$ cat src/rtl/stack_ctrl_pkg.sv
// Shared types for the stack controller: FSM states, debug opcodes, stack2 delta codes.
package stack_ctrl_pkg;

    typedef enum logic [1:0] {
        ST_RUN  = 2'd0,
        ST_HALT = 2'd1,
        ST_RESP = 2'd2
    } state_t;

    typedef enum logic [1:0] {
        DBG_PEEK  = 2'b00,
        DBG_PUSH  = 2'b01,
        DBG_WRITE = 2'b10,
        DBG_POP   = 2'b11
    } dbg_op_t;

    localparam logic [1:0] DELTA_NONE = 2'b00;
    localparam logic [1:0] DELTA_PUSH = 2'b01;
    localparam logic [1:0] DELTA_BAD  = 2'b10;
    localparam logic [1:0] DELTA_POP  = 2'b11;

endpackage

$ cat src/rtl/stack_depth_tracker.sv
// Mirrors the stack2 occupancy from the issued delta, saturating at 0 and DEPTH,
// and keeps the sticky overflow/underflow/illegal-delta flags.
module stack_depth_tracker
    import stack_ctrl_pkg::*;
#(
    parameter int DEPTH = 18
) (
    input  logic       clk,
    input  logic       resetq,
    input  logic [1:0] delta,
    input  logic       bad_set,
    input  logic       clr_flags,
    output logic [4:0] depth,
    output logic       full,
    output logic       empty,
    output logic       ovf,
    output logic       unf,
    output logic       bad_delta
);

    localparam logic [4:0] DEPTH_MAX = 5'(DEPTH);

    logic push;
    logic pop;
    logic ovf_set;
    logic unf_set;

    assign push    = (delta == DELTA_PUSH);
    assign pop     = (delta == DELTA_POP);
    assign full    = (depth == DEPTH_MAX);
    assign empty   = (depth == 5'd0);
    // Only the CPU can issue a push at full or a pop at empty; debug blocks them upstream.
    assign ovf_set = push && full;
    assign unf_set = pop && empty;

    always_ff @(posedge clk or negedge resetq) begin
        if (!resetq) begin
            depth     <= 5'd0;
            ovf       <= 1'b0;
            unf       <= 1'b0;
            bad_delta <= 1'b0;
        end else begin
            if (push && !full) begin
                depth <= depth + 5'd1;
            end else if (pop && !empty) begin
                depth <= depth - 5'd1;
            end
            ovf       <= ovf_set | (ovf & ~clr_flags);
            unf       <= unf_set | (unf & ~clr_flags);
            bad_delta <= bad_set | (bad_delta & ~clr_flags);
        end
    end

endmodule

$ cat src/rtl/stack_ctrl.sv
// Arbitrates stack2 between the CPU and a halt-mode debug port, with one-cycle
// debug responses and occupancy/error status.
module stack_ctrl
    import stack_ctrl_pkg::*;
#(
    parameter int DEPTH = 18
) (
    input  logic        clk,
    input  logic        resetq,
    input  logic        cpu_we,
    input  logic [1:0]  cpu_delta,
    input  logic [31:0] cpu_wd,
    output logic [31:0] cpu_rd,
    input  logic        cpu_halt,
    input  logic        dbg_valid,
    output logic        dbg_ready,
    input  logic [1:0]  dbg_op,
    input  logic [31:0] dbg_wd,
    output logic        dbg_rvalid,
    output logic [31:0] dbg_rdata,
    output logic        dbg_err,
    output logic        stk_we,
    output logic [1:0]  stk_delta,
    output logic [31:0] stk_wd,
    input  logic [31:0] stk_rd,
    output logic [4:0]  depth,
    output logic        ovf,
    output logic        unf,
    output logic        bad_delta,
    output logic        halted,
    input  logic        clr_flags
);

    state_t  state;
    state_t  state_nxt;
    dbg_op_t op;
    logic    accept;
    logic    blocked;
    logic    bad_set;
    logic    full;
    logic    empty;
    logic    err_q;

    assign op        = dbg_op_t'(dbg_op);
    assign dbg_ready = (state == ST_HALT);
    assign accept    = dbg_valid && dbg_ready;
    assign blocked   = ((op == DBG_PUSH) && full) || ((op == DBG_POP) && empty);
    assign halted    = (state != ST_RUN);
    assign cpu_rd    = stk_rd;
    // stack2 is write-first, so the response cycle already sees the post-command TOS.
    assign dbg_rvalid = (state == ST_RESP);
    assign dbg_rdata  = dbg_rvalid ? stk_rd : 32'd0;
    assign dbg_err    = dbg_rvalid && err_q;

    always_comb begin
        state_nxt = state;
        stk_we    = 1'b0;
        stk_delta = DELTA_NONE;
        stk_wd    = cpu_wd;
        bad_set   = 1'b0;
        case (state)
            ST_RUN: begin
                if (cpu_delta == DELTA_BAD) begin
                    bad_set = 1'b1;
                end else begin
                    stk_we    = cpu_we;
                    stk_delta = cpu_delta;
                end
                if (cpu_halt) state_nxt = ST_HALT;
            end
            ST_HALT: begin
                stk_wd = dbg_wd;
                if (accept) begin
                    state_nxt = ST_RESP;
                    if (!blocked) begin
                        case (op)
                            DBG_PEEK:  stk_delta = DELTA_NONE;
                            DBG_PUSH:  begin stk_we = 1'b1; stk_delta = DELTA_PUSH; end
                            DBG_WRITE: stk_we = 1'b1;
                            DBG_POP:   stk_delta = DELTA_POP;
                            default:   stk_delta = DELTA_NONE;
                        endcase
                    end
                end else if (!cpu_halt) begin
                    state_nxt = ST_RUN;
                end
            end
            ST_RESP: state_nxt = cpu_halt ? ST_HALT : ST_RUN;
            default: state_nxt = ST_RUN;
        endcase
    end

    always_ff @(posedge clk or negedge resetq) begin
        if (!resetq) begin
            state <= ST_RUN;
            err_q <= 1'b0;
        end else begin
            state <= state_nxt;
            if (accept) err_q <= blocked;
        end
    end

    stack_depth_tracker #(
        .DEPTH(DEPTH)
    ) u_depth (
        .clk       (clk),
        .resetq    (resetq),
        .delta     (stk_delta),
        .bad_set   (bad_set),
        .clr_flags (clr_flags),
        .depth     (depth),
        .full      (full),
        .empty     (empty),
        .ovf       (ovf),
        .unf       (unf),
        .bad_delta (bad_delta)
    );

endmodule

$ cat config.mk
export PLATFORM = ihp-sg13g2
export DESIGN_NAME = stack_ctrl
export DESIGN_NICKNAME = d
export VERILOG_FILES = /design/src/rtl/stack_ctrl_pkg.sv /design/src/rtl/stack_depth_tracker.sv /design/src/rtl/stack_ctrl.sv
export SDC_FILE = /design/constraint.sdc
export NUM_CORES = 1
export LEC_CHECK = 0
export BUFFER_PORTS_ARGS = -buffer_cell sg13g2_buf_4
export CAP_MARGIN = 40
export CORE_UTILIZATION = 32
export DETAILED_ROUTE_END_ITERATION = 10
export PLACE_DENSITY_LB_ADDON = 0.1
export SLEW_MARGIN = 5
export SYNTH_ARGS = -nofsm -noshare
export SYNTH_HDL_FRONTEND = slang
export SYNTH_HIERARCHICAL = 1
export SYNTH_SLANG_ARGS = --single-unit
$ cat constraint.sdc
create_clock -name clk -period 1.4 [get_ports clk]
set_clock_uncertainty 0.05 [all_clocks]
set_input_delay 0.28 -clock clk [delete_from_list [all_inputs] [get_ports clk]]
set_output_delay 0.28 -clock clk [all_outputs]
set_load 0.03 [all_outputs]
$ cat ihp-sg13g2_excerpts/config.mk
# From ihp-sg13g2/config.mk (excerpt)
# A value set with ?= is a default, which the design's own settings replace.
export DONT_USE_CELLS += \
sg13g2_lgcp_1 \
sg13g2_sighold \
sg13g2_slgcp_1 \
sg13g2_dfrbp_2
export CORE_MARGIN ?= 17.5
export PLACE_DENSITY ?= 0.65
export MIN_ROUTING_LAYER    ?= Metal2
export MAX_ROUTING_LAYER    ?= Metal5
$ cat ihp-sg13g2_excerpts/tech.lef
# From ihp-sg13g2/lef/sg13g2_tech.lef (excerpt)
LAYER Metal2
  TYPE ROUTING ;
  DIRECTION VERTICAL ;
  PITCH 0.48 ;
  WIDTH 0.20 ;
END Metal2
LAYER Metal3
  TYPE ROUTING ;
  DIRECTION HORIZONTAL ;
  PITCH 0.42 ;
  WIDTH 0.20 ;
END Metal3
LAYER Metal4
  TYPE ROUTING ;
  DIRECTION VERTICAL ;
  PITCH 0.48 ;
  WIDTH 0.20 ;
END Metal4
LAYER Metal5
  TYPE ROUTING ;
  DIRECTION HORIZONTAL ;
  PITCH 0.42 ;
  WIDTH 0.20 ;
END Metal5
# From ihp-sg13g2/lef/sg13g2_stdcell.lef (excerpt)
SITE CoreSite
  CLASS CORE ;
  SIZE 0.48 BY 3.78 ;
END CoreSite
$ cat ihp-sg13g2_excerpts/setRC.tcl
# From ihp-sg13g2/setRC.tcl (excerpt)
# kohm/um and pF/um, for estimates until the routed wires are extracted.
set_layer_rc -layer Metal2 -resistance 2.53519E-03 -capacitance 1.69121E-04
set_layer_rc -layer Metal3 -resistance 1.54329E-03 -capacitance 1.82832E-04
set_layer_rc -layer Metal4 -resistance 6.31424E-04 -capacitance 1.66454E-04
set_layer_rc -layer Metal5 -resistance 6.84051E-04 -capacitance 8.57431E-05
set_wire_rc -signal -resistance 2.07259E-03 -capacitance 1.73072E-04
set_wire_rc -clock -resistance 2.48603E-03 -capacitance 1.44812E-04
$ cat ihp-sg13g2_excerpts/cells.lib
/* Excerpt of the cell library that the flow read, with its values unchanged. It holds, for a
   selection of cell families, the type with the most instances after synthesis (run 1). Some cells
   of the worst setup path after synthesis (run 1) are included. Delay tables are given for some
   arcs of that path. Of an arc's conditions, only those that set its delay on the path are kept.
   Other cells, attributes and tables are omitted. */
/* ihp-sg13g2/lib/sg13g2_stdcell_typ_1p20V_25C.lib */
library (sg13g2_stdcell_typ_1p20V_25C) {
  delay_model : table_lookup;
  capacitive_load_unit (1,pf);
  leakage_power_unit : "1pW";
  time_unit : "1ns";
  voltage_unit : "1V";
  nom_temperature : 25;
  nom_voltage : 1.2;
  operating_conditions (sg13g2_stdcell_typ_1p20V_25C) {
    process : 1;
    temperature : 25;
    voltage : 1.2;
  }
  lu_table_template (TIMING_DELAY_7x7ds1) {
    variable_1 : input_net_transition;
    variable_2 : total_output_net_capacitance;
  }
  cell (sg13g2_and2_1) {
    area : 9.072;
    cell_leakage_power : 137.61;
    pin (X) {
      direction : "output";
      function : "(A*B)";
      max_capacitance : 0.3;
    }
    pin (A) {
      direction : "input";
      capacitance : 0.00254256;
    }
    pin (B) {
      direction : "input";
      capacitance : 0.00253612;
    }
  }
  cell (sg13g2_buf_1) {
    area : 7.2576;
    cell_leakage_power : 110.317;
    pin (X) {
      direction : "output";
      function : "A";
      max_capacitance : 0.3;
    }
    pin (A) {
      direction : "input";
      capacitance : 0.00226339;
    }
  }
  cell (sg13g2_buf_4) {
    area : 14.5152;
    pin (X) {
      direction : "output";
      function : "A";
      max_capacitance : 1.2;
      timing () {
        related_pin : "A";
        timing_sense : positive_unate;
        timing_type : combinational;
        cell_rise (TIMING_DELAY_7x7ds1) {
          index_1 ("0.0186, 0.0966, 0.174, 0.3294, 0.6408, 1.263, 2.5074");
          index_2 ("0.001, 0.0936, 0.156, 0.2592, 0.432, 0.72, 1.2");
          values ( \
            "0.0708627, 0.146472, 0.190494, 0.262318, 0.382614, 0.582578, 0.915767", \
            "0.112562, 0.189354, 0.233147, 0.305124, 0.425221, 0.625319, 0.958699", \
            "0.142069, 0.221334, 0.264958, 0.336668, 0.456993, 0.657009, 0.989728", \
            "0.186016, 0.270647, 0.313167, 0.384914, 0.504516, 0.704125, 1.03711", \
            "0.250398, 0.343617, 0.387176, 0.458528, 0.576566, 0.774763, 1.10751", \
            "0.343592, 0.452729, 0.497676, 0.567669, 0.685707, 0.882699, 1.21466", \
            "0.476174, 0.609273, 0.659483, 0.731131, 0.84833, 1.04444, 1.3752" \
          );
        }
      }
    }
    pin (A) {
      direction : "input";
      capacitance : 0.00370215;
    }
  }
  cell (sg13g2_mux2_1) {
    area : 18.144;
    cell_leakage_power : 246.339;
    pin (X) {
      direction : "output";
      function : "(!S*A0)+(S*A1)";
      max_capacitance : 0.3;
    }
    pin (A0) {
      direction : "input";
      capacitance : 0.00278055;
    }
    pin (A1) {
      direction : "input";
      capacitance : 0.00288461;
    }
    pin (S) {
      direction : "input";
      capacitance : 0.00505031;
    }
  }
  cell (sg13g2_xor2_1) {
    area : 14.5152;
    pin (X) {
      direction : "output";
      function : "(A^B)";
      max_capacitance : 0.3;
      timing () {
        related_pin : "B";
        timing_sense : positive_unate;
        timing_type : combinational;
        when : "!A";
        cell_rise (TIMING_DELAY_7x7ds1) {
          index_1 ("0.0186, 0.0966, 0.174, 0.3294, 0.6408, 1.263, 2.5074");
          index_2 ("0.001, 0.0234, 0.039, 0.0648, 0.108, 0.18, 0.3");
          values ( \
            "0.0748588, 0.203347, 0.292217, 0.440351, 0.688996, 1.10486, 1.79748", \
            "0.106176, 0.236836, 0.326459, 0.474968, 0.723575, 1.1395, 1.83238", \
            "0.127468, 0.258204, 0.347816, 0.496313, 0.745252, 1.16054, 1.85355", \
            "0.158904, 0.289961, 0.379787, 0.528071, 0.776976, 1.1926, 1.8856", \
            "0.203132, 0.33678, 0.426962, 0.574869, 0.823816, 1.23898, 1.93141", \
            "0.26273, 0.40308, 0.493507, 0.641577, 0.890709, 1.30495, 1.99694", \
            "0.338786, 0.497061, 0.586137, 0.734581, 0.983348, 1.39776, 2.08997" \
          );
        }
      }
    }
    pin (A) {
      direction : "input";
      capacitance : 0.00574527;
    }
    pin (B) {
      direction : "input";
      capacitance : 0.00513561;
    }
  }
}
Word-level counts from Yosys, hierarchy flattened
Index checks and enable logic that the tools add are counted.

Eq/ne operators: 11. Bitwise logic cells: 7. Reductions and logical operators: 17. Multiplexer cells: 21. Add/sub/neg operators: 2.

Operators with widths (number): 32-bit two-way mux (2); 2-bit two-way mux (6); 2-bit == test, second input constant (5); 5-bit two-way mux (2); 1-bit logical AND (8); 2-bit case mux with 2 select lines (2); 1-bit two-way mux (7); 2-bit by 1-bit == test with 1-bit output, second input constant (3); 2-bit case mux with 3 select lines (1); 5-bit by 1-bit adder with 5-bit output, second input constant (1); 5-bit == test, second input constant (1); 5-bit logical NOT (1); 5-bit by 1-bit subtractor with 5-bit output, second input constant (1); 2-bit nonzero test (2); 1-bit AND (3); 3-bit by 2-bit != test with 1-bit output, second input constant (1); 1-bit OR (3); 1-bit logical NOT (2); 2-bit logical NOT (1); 2-bit != test, second input constant (1); 1-bit case mux with 2 select lines (1); 2-bit AND reduction (1); 2-bit OR reduction (1); 1-bit logical OR (1); 1-bit inverter (1).

Output and inout bits: 111. Word-level logic and storage cells: 64. Flip-flop bits (word level): 11.

Depth between registers and ports, before layout
Gate-level depths: netlist (run 1).

Depth in word-level cells: 10. Mapped depth: 11. Gate-level depth less buffers: 10.

Modules after synthesis
The synthesis (run 1) kept the hierarchy.

By module, submodules not included: stack_ctrl (area each 1707.4 um^2, cells each 135, times used 1); stack_depth_tracker (area each 925.2 um^2, cells each 60, times used 1).

Worst setup path before layout (run 1)
Ideal clock, no wire load.

Path type: reg-to-reg. Start: reg u_depth.depth[0]. End: reg u_depth.depth[4]. Arrival: 1698 ps. Setup time: 128 ps. Required time: 1222 ps. Setup slack: -476 ps. Cell stages (with the launch flop): 12. Path buffers: 1. Path through: dfrbpq_1 > buf_4 > nor3_1 > nand2_1 > inv_1 > mux2_1 > o21ai_1 > nand2b_2 > o21ai_1 > nand2b_1 > a221oi_1 > xor2_1.

Cells in the longest elaborated chain, start to end: 9. Elaborated cells on any way between the ends: 19. Classes of those cells: 2 x add/sub; 3 x eq/ne; 5 x mux; 9 x reduce/logical.

Ends and longest elaborated chain: start, declared (RTL line stack_depth_tracker.sv:13) `output logic [4:0] depth,`; start signal, assigned (RTL line stack_depth_tracker.sv:44) `depth <= depth + 5'd1;`; start signal, assigned (RTL line stack_depth_tracker.sv:46) `depth <= depth - 5'd1;`; 5-bit logical NOT (*) (RTL line stack_depth_tracker.sv:31) `assign empty = (depth == 5'd0);`; net empty (RTL line stack_ctrl.sv:41) `logic empty;`; 1-bit logical AND (*) (RTL line stack_ctrl.sv:47) `assign blocked = ((op == DBG_PUSH) && full) || ((op == DBG_POP) && empty);`; 1-bit logical OR (*) (RTL line stack_ctrl.sv:47); 2-bit two-way mux (*) (RTL line stack_ctrl.sv:75) `if (!blocked) begin`; 2-bit two-way mux (*) (RTL line stack_ctrl.sv:73) `if (accept) begin`; 2-bit case mux with 2 select lines (*) (RTL line stack_ctrl.sv:61) `case (state)`; net stk_delta[0] (RTL line stack_ctrl.sv:23) `output logic [1:0] stk_delta,`; 2-bit by 1-bit == test with 1-bit output / 2-bit == test (equally long branches) (RTL line stack_depth_tracker.sv:28, stack_depth_tracker.sv:29); 1-bit logical AND (on tied branches) (RTL line stack_depth_tracker.sv:43, stack_depth_tracker.sv:45); 5-bit two-way mux / 2-bit nonzero test (equally long branches).

The timed path passes the listed nets; every way through them passes the cells marked *. The select of a mux whose other input is x is not followed. A chain may end at the register's enable or synchronous reset.

Final worst setup path (run 1)
Start: reg u_depth.depth[0]. End: out stk_delta[0].

Cells in the longest elaborated chain, start to end: 6. Elaborated cells on any way between the ends: 8. Classes of those cells: 1 x eq/ne; 3 x mux; 4 x reduce/logical.

Ends and longest elaborated chain: 5-bit == test (RTL line stack_depth_tracker.sv:30) `assign full = (depth == DEPTH_MAX);`; net full (RTL line stack_ctrl.sv:40) `logic full;`; 1-bit logical AND (RTL line stack_ctrl.sv:47); 1-bit logical OR (RTL line stack_ctrl.sv:47); 2-bit two-way mux (RTL line stack_ctrl.sv:75); 2-bit two-way mux (RTL line stack_ctrl.sv:73); 2-bit case mux with 2 select lines (RTL line stack_ctrl.sv:61); end, declared (RTL line stack_ctrl.sv:23).

The timed path passes the listed nets, and every way through them passes these cells.

Use of the excerpt's cells after synthesis (run 1)
Cells by type: and2_1 (number 35, total area 317.5 um^2); mux2_1 (number 33, total area 598.8 um^2); buf_1 (number 32, total area 232.2 um^2); buf_4 (number 1, total area 14.5 um^2); xor2_1 (number 1, total area 14.5 um^2); other types (26) (number 93, total area 1455.0 um^2); all cells (number 195, total area 2632.6 um^2).

Worst setup path after synthesis (run 1), arc by arc
Ideal clock, no wire load.

Path type: reg-to-reg. Clock arrival at the launching flip-flop: 0.0000 ns.

Arcs: dfrbpq_1 (timing arc CLK to Q, edge in and out rise to rise, input transition 0.0000 ns, fanout 2, load capacitance 0.0339 pF, cell delay 0.2415 ns, output arrival 0.2415 ns); buf_4 (timing arc A to X, edge in and out rise to rise, input transition 0.1450 ns, fanout 9, load capacitance 0.0316 pF, cell delay 0.1569 ns, output arrival 0.3984 ns); nor3_1 (timing arc A to Y, edge in and out rise to fall, input transition 0.0529 ns, fanout 3, load capacitance 0.0084 pF, cell delay 0.0607 ns, output arrival 0.4590 ns); nand2_1 (timing arc A to Y, edge in and out fall to rise, input transition 0.0735 ns, fanout 3, load capacitance 0.0096 pF, cell delay 0.0678 ns, output arrival 0.5268 ns); inv_1 (timing arc A to Y, edge in and out rise to fall, input transition 0.0582 ns, fanout 2, load capacitance 0.0050 pF, cell delay 0.0418 ns, output arrival 0.5686 ns); mux2_1 (timing arc A1 to X, edge in and out fall to fall, input transition 0.0295 ns, fanout 2, load capacitance 0.0062 pF, cell delay 0.1186 ns, output arrival 0.6873 ns); o21ai_1 (timing arc A1 to Y, edge in and out fall to rise, input transition 0.0443 ns, fanout 6, load capacitance 0.0478 pF, cell delay 0.4020 ns, output arrival 1.0893 ns); nand2b_2 (timing arc B to Y, edge in and out rise to fall, input transition 0.4939 ns, fanout 5, load capacitance 0.0150 pF, cell delay 0.1553 ns, output arrival 1.2446 ns); o21ai_1 (timing arc A1 to Y, edge in and out fall to rise, input transition 0.1258 ns, fanout 1, load capacitance 0.0031 pF, cell delay 0.1180 ns, output arrival 1.3626 ns); nand2b_1 (timing arc B to Y, edge in and out rise to fall, input transition 0.0771 ns, fanout 1, load capacitance 0.0030 pF, cell delay 0.0646 ns, output arrival 1.4272 ns); a221oi_1 (timing arc A1 to Y, edge in and out fall to rise, input transition 0.0384 ns, fanout 1, load capacitance 0.0052 pF, cell delay 0.1518 ns, output arrival 1.5790 ns); xor2_1 (timing arc B to X, edge in and out rise to rise, input transition 0.1348 ns, fanout 1, load capacitance 0.0014 pF, cell delay 0.1191 ns, output arrival 1.6981 ns).

Arrival: 1.6981 ns. Required time: 1.2218 ns. Setup slack: -0.4764 ns.

==> impl_metrics.json, run 1 <==
{
  "grt_overflow_total": 0,
  "nets": 528,
  "grt_start_max_net_pins": 9,
  "firstDrtPassIters": 4,
  "drc": 0,
  "viasPerCell": 4.71,
  "cts_hold_repair.buffers": 0,
  "arrival_ns": 1.18,
  "crit_path_frequent_cell": "buf_1",
  "pwr_density_cell_nw_per_um2": 359,
  "setup_tns_ns": -0.266,
  "vdd_drop_max_mv": 2.43,
  "numPortBuffers": 216,
  "relSlewSlack": 0.906,
  "antenna_found_initial": 0,
  "area_delta_synth_final_pct": 123,
  "fp.coreArea_sq_um": 7850,
  "crit_buf_inv": 4,
  "drive_gt1_frac": 0.613,
  "grt_util_all_layers": 0.106,
  "crit_path_max_incr_delay_ns": 0.19,
  "place.gp.congestion": 0.681,
  "fill_cells": 381,
  "mostFrequentLayoutCells": "buf_4 (225), buf_1 (35), and2_1 (34)",
  "drv_cap": 0,
  "dp_hpwl_um": 11500,
  "cp_max_fo": 5,
  "vias": 1984,
  "ys_warn_count": 4,
  "clkSinkCount": 11,
  "ant_nets": 0,
  "ys_ff_latch": 11,
  "violations": "negative setup slack",
  "final_common_cell": "buf_4",
  "p_seq_frac": 0.280,
  "period_needed_ns": 1.51,
  "grt_pass1_wl_um": 17700,
  "clockPowerShare": 0.071,
  "clk_pin_slew_ns": 0.04,
  "worstSkewPairLatency_ns": 0.17,
  "switching_power_uw": 780,
  "end_kind": "output port",
  "cp_slowest_cell": "dfrbpq_2",
  "numCtsBuffers": 3,
  "setup_violations": 5,
  "post-route-period-util": 1.08,
  "cp-start-kind": "register",
  "grt_setup_unrepaired": "yes",
  "drt_wl_total_um": 12700,
  "num_rows": 23,
  "synth_top_cell_area_share": 0.227,
  "well_tap_count": 0,
  "cts_tree": "built",
  "crit_family": "buffers and inverters",
  "pin_count": 217,
  "internal_power_uw": 1330,
  "diodes": 0,
  "worstHoldPathType": "primary input to register",
  "hold_viol_final": 0,
  "tightest_slew_ns": 0.236,
  "synth_top_cell_by_area": "mux2_1",
  "h-tree-depth": 1,
  "p_leak_uw": 0.191,
  "synth_area_leaders": "mux2_1 (23%), dfrbpq_1 (20%), and2_1 (12%)",
  "grt_pass1_vias": 2134,
  "wl_per_cell_um": 30.1,
  "drv_fanout": 0,
  "path_class": "register to output port",
  "cts.path.max_buffers": 2,
  "synth.distinct_cells": 31,
  "syn_nets": 301,
  "synth_ff_type": "dfrbpq_1",
  "seq_area_frac_synth": 0.205,
  "fin_ws_ns": -0.110,
  "status": "complete, but fails checks",
  "root_buffer": "buf_4",
  "switching_share": 0.369,
  "syn_area_per_cell_sq_um": 13.5,
  "drt_iter0_markers": 101,
  "place_ws_ns": -0.0932,
  "dieArea_sq_um": 15800,
  "fp.dieW_um": 126,
  "start_util": 0.336,
  "die-height_um": 126,
  "synthCells": 195,
  "max_freq_mhz": 662,
  "worstPathCellList": "nor3_2 -> buf_1 -> nand2_2 -> inv_2 -> mux2_1 -> o21ai_1 -> buf_1 -> buf_4",
  "power_frac_comb": 0.649,
  "drv_slew": 0,
  "required_ns": 1.07,
  "mappedNetlistArea_sq_um": 2630
}
power by group through the flow:
stage	Sequential (uW)	Combinational [uW]	Clock, uW
2_1_floorplan	693	644	0
3_3_place_gp	592	1250	0
3_5_place_dp	597	1270	0
4_1_cts	592	1290	155
5_1_grt	600	1470	167
6_report	592	1370	149
worst paths after layout:
kind	slack (ns)	cells after the start	startpoint	endpoint
max in group asynchronous	0.75	2	resetq	u_depth/bad_delta$_DFF_PN0_
min reg2reg	0.25	2	u_depth/unf$_DFF_PN0_	u_depth/unf$_DFF_PN0_
max reg2reg	-0.09	9	state[1]$_DFFE_PN0P_	u_depth/depth[4]$_DFFE_PN0P_
min	0.21	2	cpu_halt	state[0]$_DFFE_PN0P_
max	-0.11	8	u_depth/depth[0]$_DFFE_PN0P_	stk_delta[0]
min in group asynchronous	0.25	1	resetq	u_depth/depth[3]$_DFFE_PN0P_
stage by stage:
stage	utilization	power [uW]	hold WS, ns	instances	area [sq um]
floorplan	-	1340	0.225	195	2660
global placement	0.712	1840	0.236	404	5580
detailed placement	0.712	1870	0.239	404	5580
CTS	0.725	2040	0.201	413	5690
global route	0.749	2240	0.201	421	5880
finish	0.749	2110	0.206	421	5880
per-layer routing:
metal   GRT usage  up-vias  wire length (um)
Metal1          -     1080                 -
Metal2      0.254      881              6370
Metal3      0.179       23              6140
Metal4          0        0               157
Metal5          0        -                 0
flip-flops by register name (all words and copies together), names as in the netlist:
register and count:
u_depth/depth 5, state 2, err_q 1, u_depth/bad_delta 1, u_depth/ovf 1, u_depth/unf 1
cells in the mapped netlist (4+ instances only):
library cell  number
buf_2              4
o21ai_1           11
dfrbpq_1          11
mux2_1            33
nand2_1            8
and2_1            35
inv_1              9
nor2_1             6
nand3_1            4
buf_1             32
a21o_1             5
nor2b_1            5
nor3_1             4
timing repair:
action                     CTS  global route
setup buffers                5             8
setup endpoints to repair   34            58
pin swaps                    4            11
gates resized for setup      8            24
layout make-up:
class | count | area (sq um) | share of cell area
repair buffers | 264 | 3610 | 0.613
multi-input cells | 132 | 1600 | 0.272
flip-flops and latches | 11 | 548 | 0.0932
inverters | 10 | 76.2 | 0.0130
clock buffers | 3 | 43.5 | 0.00741
clock inverters | 1 | 5.44 | 0.000926
cell families (layout without fill, tap and decap cells):
family / Yosys count / after routing / synth area share
xor gates and xnor gates: 2 / 2 / 0.0110
AOI/OAI and AO/OA: 22 / 22 / 0.0868
DFF: 11 / 11 / 0.205
buffers and inverters: 52 / 278 / 0.203
and+or+nand+nor: 73 / 73 / 0.252
muxes: 35 / 35 / 0.243
(Power assumes the default switching activity.)
==> inputs of run 2 (changes only) <==
--- a/config.mk
+++ b/config.mk
@@ -5,6 +5,7 @@
 export SDC_FILE = /design/constraint.sdc
 export NUM_CORES = 1
 export LEC_CHECK = 0
+export ABC_AREA = 0
 export BUFFER_PORTS_ARGS = -buffer_cell sg13g2_buf_4
 export CAP_MARGIN = 40
 export CORE_UTILIZATION = 32
==> constraint.sdc (replaced) <==
create_clock -name clk -period 1.4 [get_ports clk]
set_clock_uncertainty 0.05 [all_clocks]
set_input_delay 0.28 -clock clk [delete_from_list [all_inputs] [get_ports clk]]
set_output_delay 0.28 -clock clk [all_outputs]
set_load 0.005 [all_outputs]
==> impl_metrics.json, run 2 (synthesis results as in run 1) <==
{
  "relSlewSlack": 0.933,
  "grt_overflow_total": 0,
  "final_common_cell": "buf_4",
  "crit_start": "state[1]$_DFFE_PN0P_",
  "drt_iter0_markers": 121,
  "diodes": 0,
  "numPortBuffers": 216,
  "max_freq_mhz": 676,
  "utilization": 0.757,
  "vias": 2047,
  "dp_hpwl_um": 11300,
  "fin_ws_ns": -0.0796,
  "final_cell_count_no_fill": 428,
  "crit_path_max_incr_delay_ns": 0.19,
  "cts.path.max_buffers": 2,
  "r2r_start": "state[1]$_DFFE_PN0P_",
  "grt_start_max_net_pins": 9,
  "hold_viol_final": 0,
  "required_ns": 1.40,
  "regMostFlops": "u_depth/depth",
  "fp.coreArea_sq_um": 7850,
  "nets": 535,
  "drv_cap": 0,
  "violations": "negative setup slack",
  "die-height_um": 126,
  "path_class": "register to register",
  "well_tap_count": 0,
  "grt_setup_unrepaired": "yes",
  "drt_wl_total_um": 12700,
  "r2r_slack_ns": -0.08,
  "setup_violations": 5,
  "firstDrtPassIters": 4,
  "dpl.cell_count": 402,
  "clkSinkCount": 11,
  "area_delta_synth_final_pct": 126,
  "place.gp.congestion": 0.703,
  "p_leak_uw": 0.192,
  "period_needed_ns": 1.48,
  "wl_per_cell_um": 29.7,
  "regToRegEndpoint": "u_depth/depth[4]$_DFFE_PN0P_",
  "hold_depth": 2,
  "worstHoldPathType": "primary input to register",
  "drc": 0,
  "mostFrequentLayoutCells": "buf_4 (222), buf_1 (37), and2_1 (34)",
  "status": "complete, but fails checks",
  "num_rows": 23,
  "grt_util_all_layers": 0.106,
  "cts_hold_repair.buffers": 0,
  "drv_slew": 0,
  "viasPerCell": 4.78,
  "post-route-period-util": 1.06,
  "numCtsBuffers": 3,
  "start_util": 0.336,
  "top_regs": "u_depth/depth: 5 flops, state: 2 flops",
  "h-tree-depth": 1,
  "grt_pass1_vias": 2236,
  "crit_path_end": "u_depth/depth[4]$_DFFE_PN0P_",
  "drv_fanout": 0,
  "cp_max_fo": 4,
  "place_ws_ns": -0.0608,
  "drive_gt1_frac": 0.617,
  "grt_pass1_wl_um": 17800,
  "fp.dieW_um": 126,
  "end_kind": "register",
  "ant_nets": 0,
  "arrival_ns": 1.48,
  "tightest_slew_ns": 0.168,
  "antenna_found_initial": 0,
  "cp-start-kind": "register",
  "worstSkewPairLatency_ns": 0.17,
  "pwr_density_cell_nw_per_um2": 317,
  "clk_pin_slew_ns": 0.04,
  "dieArea_sq_um": 15800,
  "ff2ff_path_depth": 9,
  "root_buffer": "buf_4",
  "worstPathCellList": "nand2b_2 -> inv_8 -> nand3_1 -> o21ai_1 -> buf_2 -> mux2_1 -> a21o_1 -> a221oi_1 -> xor2_1",
  "cts_tree": "built",
  "vdd_drop_max_mv": 9.07,
  "largest_reg_flops": 5,
  "pin_count": 217,
  "cp_slowest_cell": "dfrbpq_2"
}
run 2: cell types whose count changed in the layout (fill, tap and decap cells not counted), moves of 2 or more:
cell      delta
dfrbpq_2     +2
buf_4        -3
buf_1        +2
buf_8        +4
buf_2        +5
dfrbpq_1     -2
run 2: worst min path at each step:
stage                                        to                   from  slack [ns]
after floorplan           u_depth/ovf$_DFF_PN0_  u_depth/ovf$_DFF_PN0_        0.22
after global routing       state[0]$_DFFE_PN0P_               cpu_halt        0.20
after detailed placement  u_depth/ovf$_DFF_PN0_  u_depth/ovf$_DFF_PN0_        0.24
after CTS                  state[0]$_DFFE_PN0P_               cpu_halt        0.21
final                      state[0]$_DFFE_PN0P_               cpu_halt        0.21
after global placement    u_depth/ovf$_DFF_PN0_  u_depth/ovf$_DFF_PN0_        0.24
run 2: per-layer routing:
layer	share of wire	global-route usage	wire [um]	vias to the layer above
Metal1	-	-	-	1091
Metal2	0.51	0.252	6430	922
Metal3	0.49	0.180	6170	34
Metal4	0.0072	0	92	0
Metal5	0	0	0	-
run 2: repair_timing:
action | CTS | global route
setup endpoints to repair | 35 | 46
resized for setup | 18 | 25
cloned | 0 | 0
pin swaps | 9 | 10
setup buffers | 15 | 10
run 2: per-stage QoR:
stage	hold slack (ns)	instance area (sq um)	TNS, ns	power, uW
floorplan	0.224	2660	-0.100	1110
global placement	0.239	5560	0	1610
detailed placement	0.241	5560	-0.0608	1620
CTS	0.207	5780	-0.0104	1830
global route	0.200	5940	-1.10	2000
finish	0.209	5940	-0.222	1880
run 2: layout make-up:
cell class,count,area (sq um)
inverters,10,70.8
clock buffers,3,43.5
repair buffers,271,3670
multi-input cells,132,1600
fillers,364,1910
flip-flops and latches,11,552
clock inverters,1,5.44
run 2: critical path: cells and delay by family (launching register included):
kind / cells / cell delay [ns]
AO/OA/AOI/OAI: 3 / 0.40
multiplexers: 1 / 0.17
flip-flops: 1 / 0.19
buffers and inverters: 2 / 0.19
AND/OR/NAND/NOR: 2 / 0.25
XOR/XNOR: 1 / 0.13
run 2: power by group:
part / switching, uW / internal [uW]
logic: 443 / 696
clock network: 70.1 / 80.9
registers: 36.5 / 556
total: 550 / 1330
==> inputs of run 3 (changes only) <==
--- a/config.mk
+++ b/config.mk
@@ -8,7 +8,9 @@
 export ABC_AREA = 0
 export BUFFER_PORTS_ARGS = -buffer_cell sg13g2_buf_4
 export CAP_MARGIN = 40
-export CORE_UTILIZATION = 32
+export CELL_PAD_IN_SITES_DETAIL_PLACEMENT = 1
+export CELL_PAD_IN_SITES_GLOBAL_PLACEMENT = 1
+export CORE_UTILIZATION = 20
 export DETAILED_ROUTE_END_ITERATION = 10
 export PLACE_DENSITY_LB_ADDON = 0.1
 export SLEW_MARGIN = 5
==> impl_metrics.json, run 3 (synthesis results as in run 1) <==
{
  "grt_start_max_net_pins": 9,
  "top_regs": "u_depth/depth: 5 flops, state: 2 flops",
  "drc": 0,
  "grt_overflow_total": 0,
  "hold_viol_final": 0,
  "regToRegEndpoint": "u_depth/depth[4]$_DFFE_PN0P_",
  "ant_nets": 0,
  "final_common_cell": "buf_4",
  "drt_wl_total_um": 13400,
  "worstPathCellList": "nor3_2 -> buf_1 -> nand2_2 -> inv_2 -> mux2_1 -> o21ai_1 -> nand2b_2 -> buf_1 -> o21ai_1 -> a221oi_1 -> xor2_1",
  "p_leak_uw": 0.432,
  "dieArea_sq_um": 22400,
  "status": "complete, but fails checks",
  "vias": 1982,
  "drv_fanout": 0,
  "setup_violations": 9,
  "drv_cap": 0,
  "period_needed_ns": 1.48,
  "clk_pin_slew_ns": 0.05,
  "largest_reg_flops": 5,
  "pin_count": 217,
  "numCtsBuffers": 3,
  "cts_tree": "built",
  "cp-start-kind": "register",
  "power.total_uw": 1900,
  "fp.coreArea_sq_um": 12500,
  "fp.dieW_um": 150,
  "arrival_ns": 1.48,
  "grt_pass1_vias": 2227,
  "utilization": 0.477,
  "switching_share": 0.301,
  "vdd_drop_max_mv": 5.85,
  "violations": "negative setup slack",
  "start_util": 0.210,
  "diodes": 0,
  "numPortBuffers": 216,
  "r2r_slack_ns": -0.08,
  "grt_util_all_layers": 0.0755,
  "pwr_density_cell_nw_per_um2": 317,
  "placed_area_sq_um": 5630,
  "hold_end": "state[0]$_DFFE_PN0P_",
  "finalInstanceArea_sq_um": 5980,
  "power_frac_comb": 0.606,
  "drv_slew": 0,
  "drt_iter0_markers": 64,
  "mostFrequentLayoutCells": "buf_4 (220), buf_1 (42), and2_1 (35)",
  "cts.path.max_buffers": 2,
  "crit_buf_inv": 3,
  "clkSinkCount": 11,
  "area_delta_synth_final_pct": 127,
  "cts_hold_repair.buffers": 0,
  "min_from": "cpu_halt",
  "regMostFlops": "u_depth/depth",
  "r2r_start": "u_depth/depth[0]$_DFFE_PN0P_",
  "crit_family": "compound AO/OA/AOI/OAI gates",
  "antenna_found_initial": 0,
  "hold_depth": 2,
  "firstDrtPassIters": 4,
  "tightest_slew_ns": 0.178,
  "nets": 538,
  "end_kind": "register",
  "num_rows": 29,
  "max_freq_mhz": 676,
  "required_ns": 1.40,
  "cp_max_fo": 4,
  "path_class": "register to register",
  "worstSkewPairLatency_ns": 0.18,
  "grt_setup_unrepaired": "yes",
  "fin_ws_ns": -0.0801,
  "cp_slowest_cell": "dfrbpq_2",
  "drive_gt1_frac": 0.608,
  "root_buffer": "buf_4",
  "worstHoldPathType": "primary input to register",
  "post-route-period-util": 1.06,
  "switching_power_uw": 571,
  "hold-worst-slack_ns": 0.201,
  "die-height_um": 150,
  "ff2ff_path_depth": 11,
  "crit_path_max_incr_delay_ns": 0.20,
  "viasPerCell": 4.60,
  "place.gp.congestion": 0.633,
  "grt_pass1_wl_um": 18100,
  "fill_cells": 911,
  "p_seq_frac": 0.310,
  "relSlewSlack": 0.929,
  "well_tap_count": 0,
  "h-tree-depth": 1,
  "clockPowerShare": 0.084,
  "internal_power_uw": 1330,
  "wl_per_cell_um": 31.0,
  "dp_hpwl_um": 12100
}
## run 3: cell count changes in the layout (fill, tap and decap cells not counted), moves of 2 or more
| cell | previous run | this run |
|---|---|---|
| dfrbpq_2 | 7 | 4 |
| a21oi_1 | 2 | 0 |
| a21oi_2 | 0 | 2 |
| buf_4 | 222 | 220 |
| dfrbpq_1 | 4 | 7 |
| buf_1 | 37 | 42 |
## run 3: area by class of cell
class	count	area, sq um	area share
Inverter	10	72.6	0.0121
Multi-Input combinational cell	132	1620	0.271
Timing Repair Buffer	274	3690	0.618
Clock inverter	1	5.44	0.000910
Sequential cell	11	546	0.0914
Clock buffer	3	43.5	0.00728
## run 3: worst max path at each step
stage                                       startpoint                           end  slack [ns]  depth (start not counted)
final                     u_depth/depth[0]$_DFFE_PN0P_  u_depth/depth[4]$_DFFE_PN0P_       -0.08                         11
after global routing      u_depth/depth[0]$_DFFE_PN0P_  u_depth/depth[4]$_DFFE_PN0P_       -0.19                         10
after CTS                         state[1]$_DFFE_PN0P_                    stk_wd[17]       -0.03                          6
after detailed placement  u_depth/depth[2]$_DFFE_PN0P_  u_depth/depth[4]$_DFFE_PN0P_       -0.05                         10
after global placement    u_depth/depth[2]$_DFFE_PN0P_  u_depth/depth[4]$_DFFE_PN0P_       -0.04                         10
after floorplan                   state[1]$_DFFE_PN0P_  u_depth/depth[4]$_DFFE_PN0P_       -0.09                         10
## run 3: power groups by stage
stage          sequential, uW  clock, uW  combinational (uW)
3_3_place_gp              594          0                1040
6_report                  588        160                1150
2_1_floorplan             620          0                 487
4_1_cts                   591        164                1070
5_1_grt                   598        177                1250
3_5_place_dp              597          0                1050
## run 3: metal layers
metal	part of all wire	global-route usage	vias to the layer above	wire (um)
Metal1	-	-	1097	-
Metal2	0.41	0.148	865	5430
Metal3	0.58	0.152	20	7770
Metal4	0.011	0	0	153
Metal5	0	0	-	0
## run 3: metrics by stage
step | instances | setup WS (ns) | TNS (ns)
CTS | 420 | -0.0337 | -0.244
detailed placement | 409 | -0.0501 | -0.261
floorplan | 195 | -0.0917 | -0.100
global placement | 409 | -0.0371 | -0.0456
finish | 431 | -0.0801 | -0.530
global route | 431 | -0.191 | -2.21
## run 3: timing repair
item	4_1_cts	5_1_grt
pin swaps	3	15
setup endpoints to repair	35	56
setup buffers	7	12
gates resized for setup	11	27
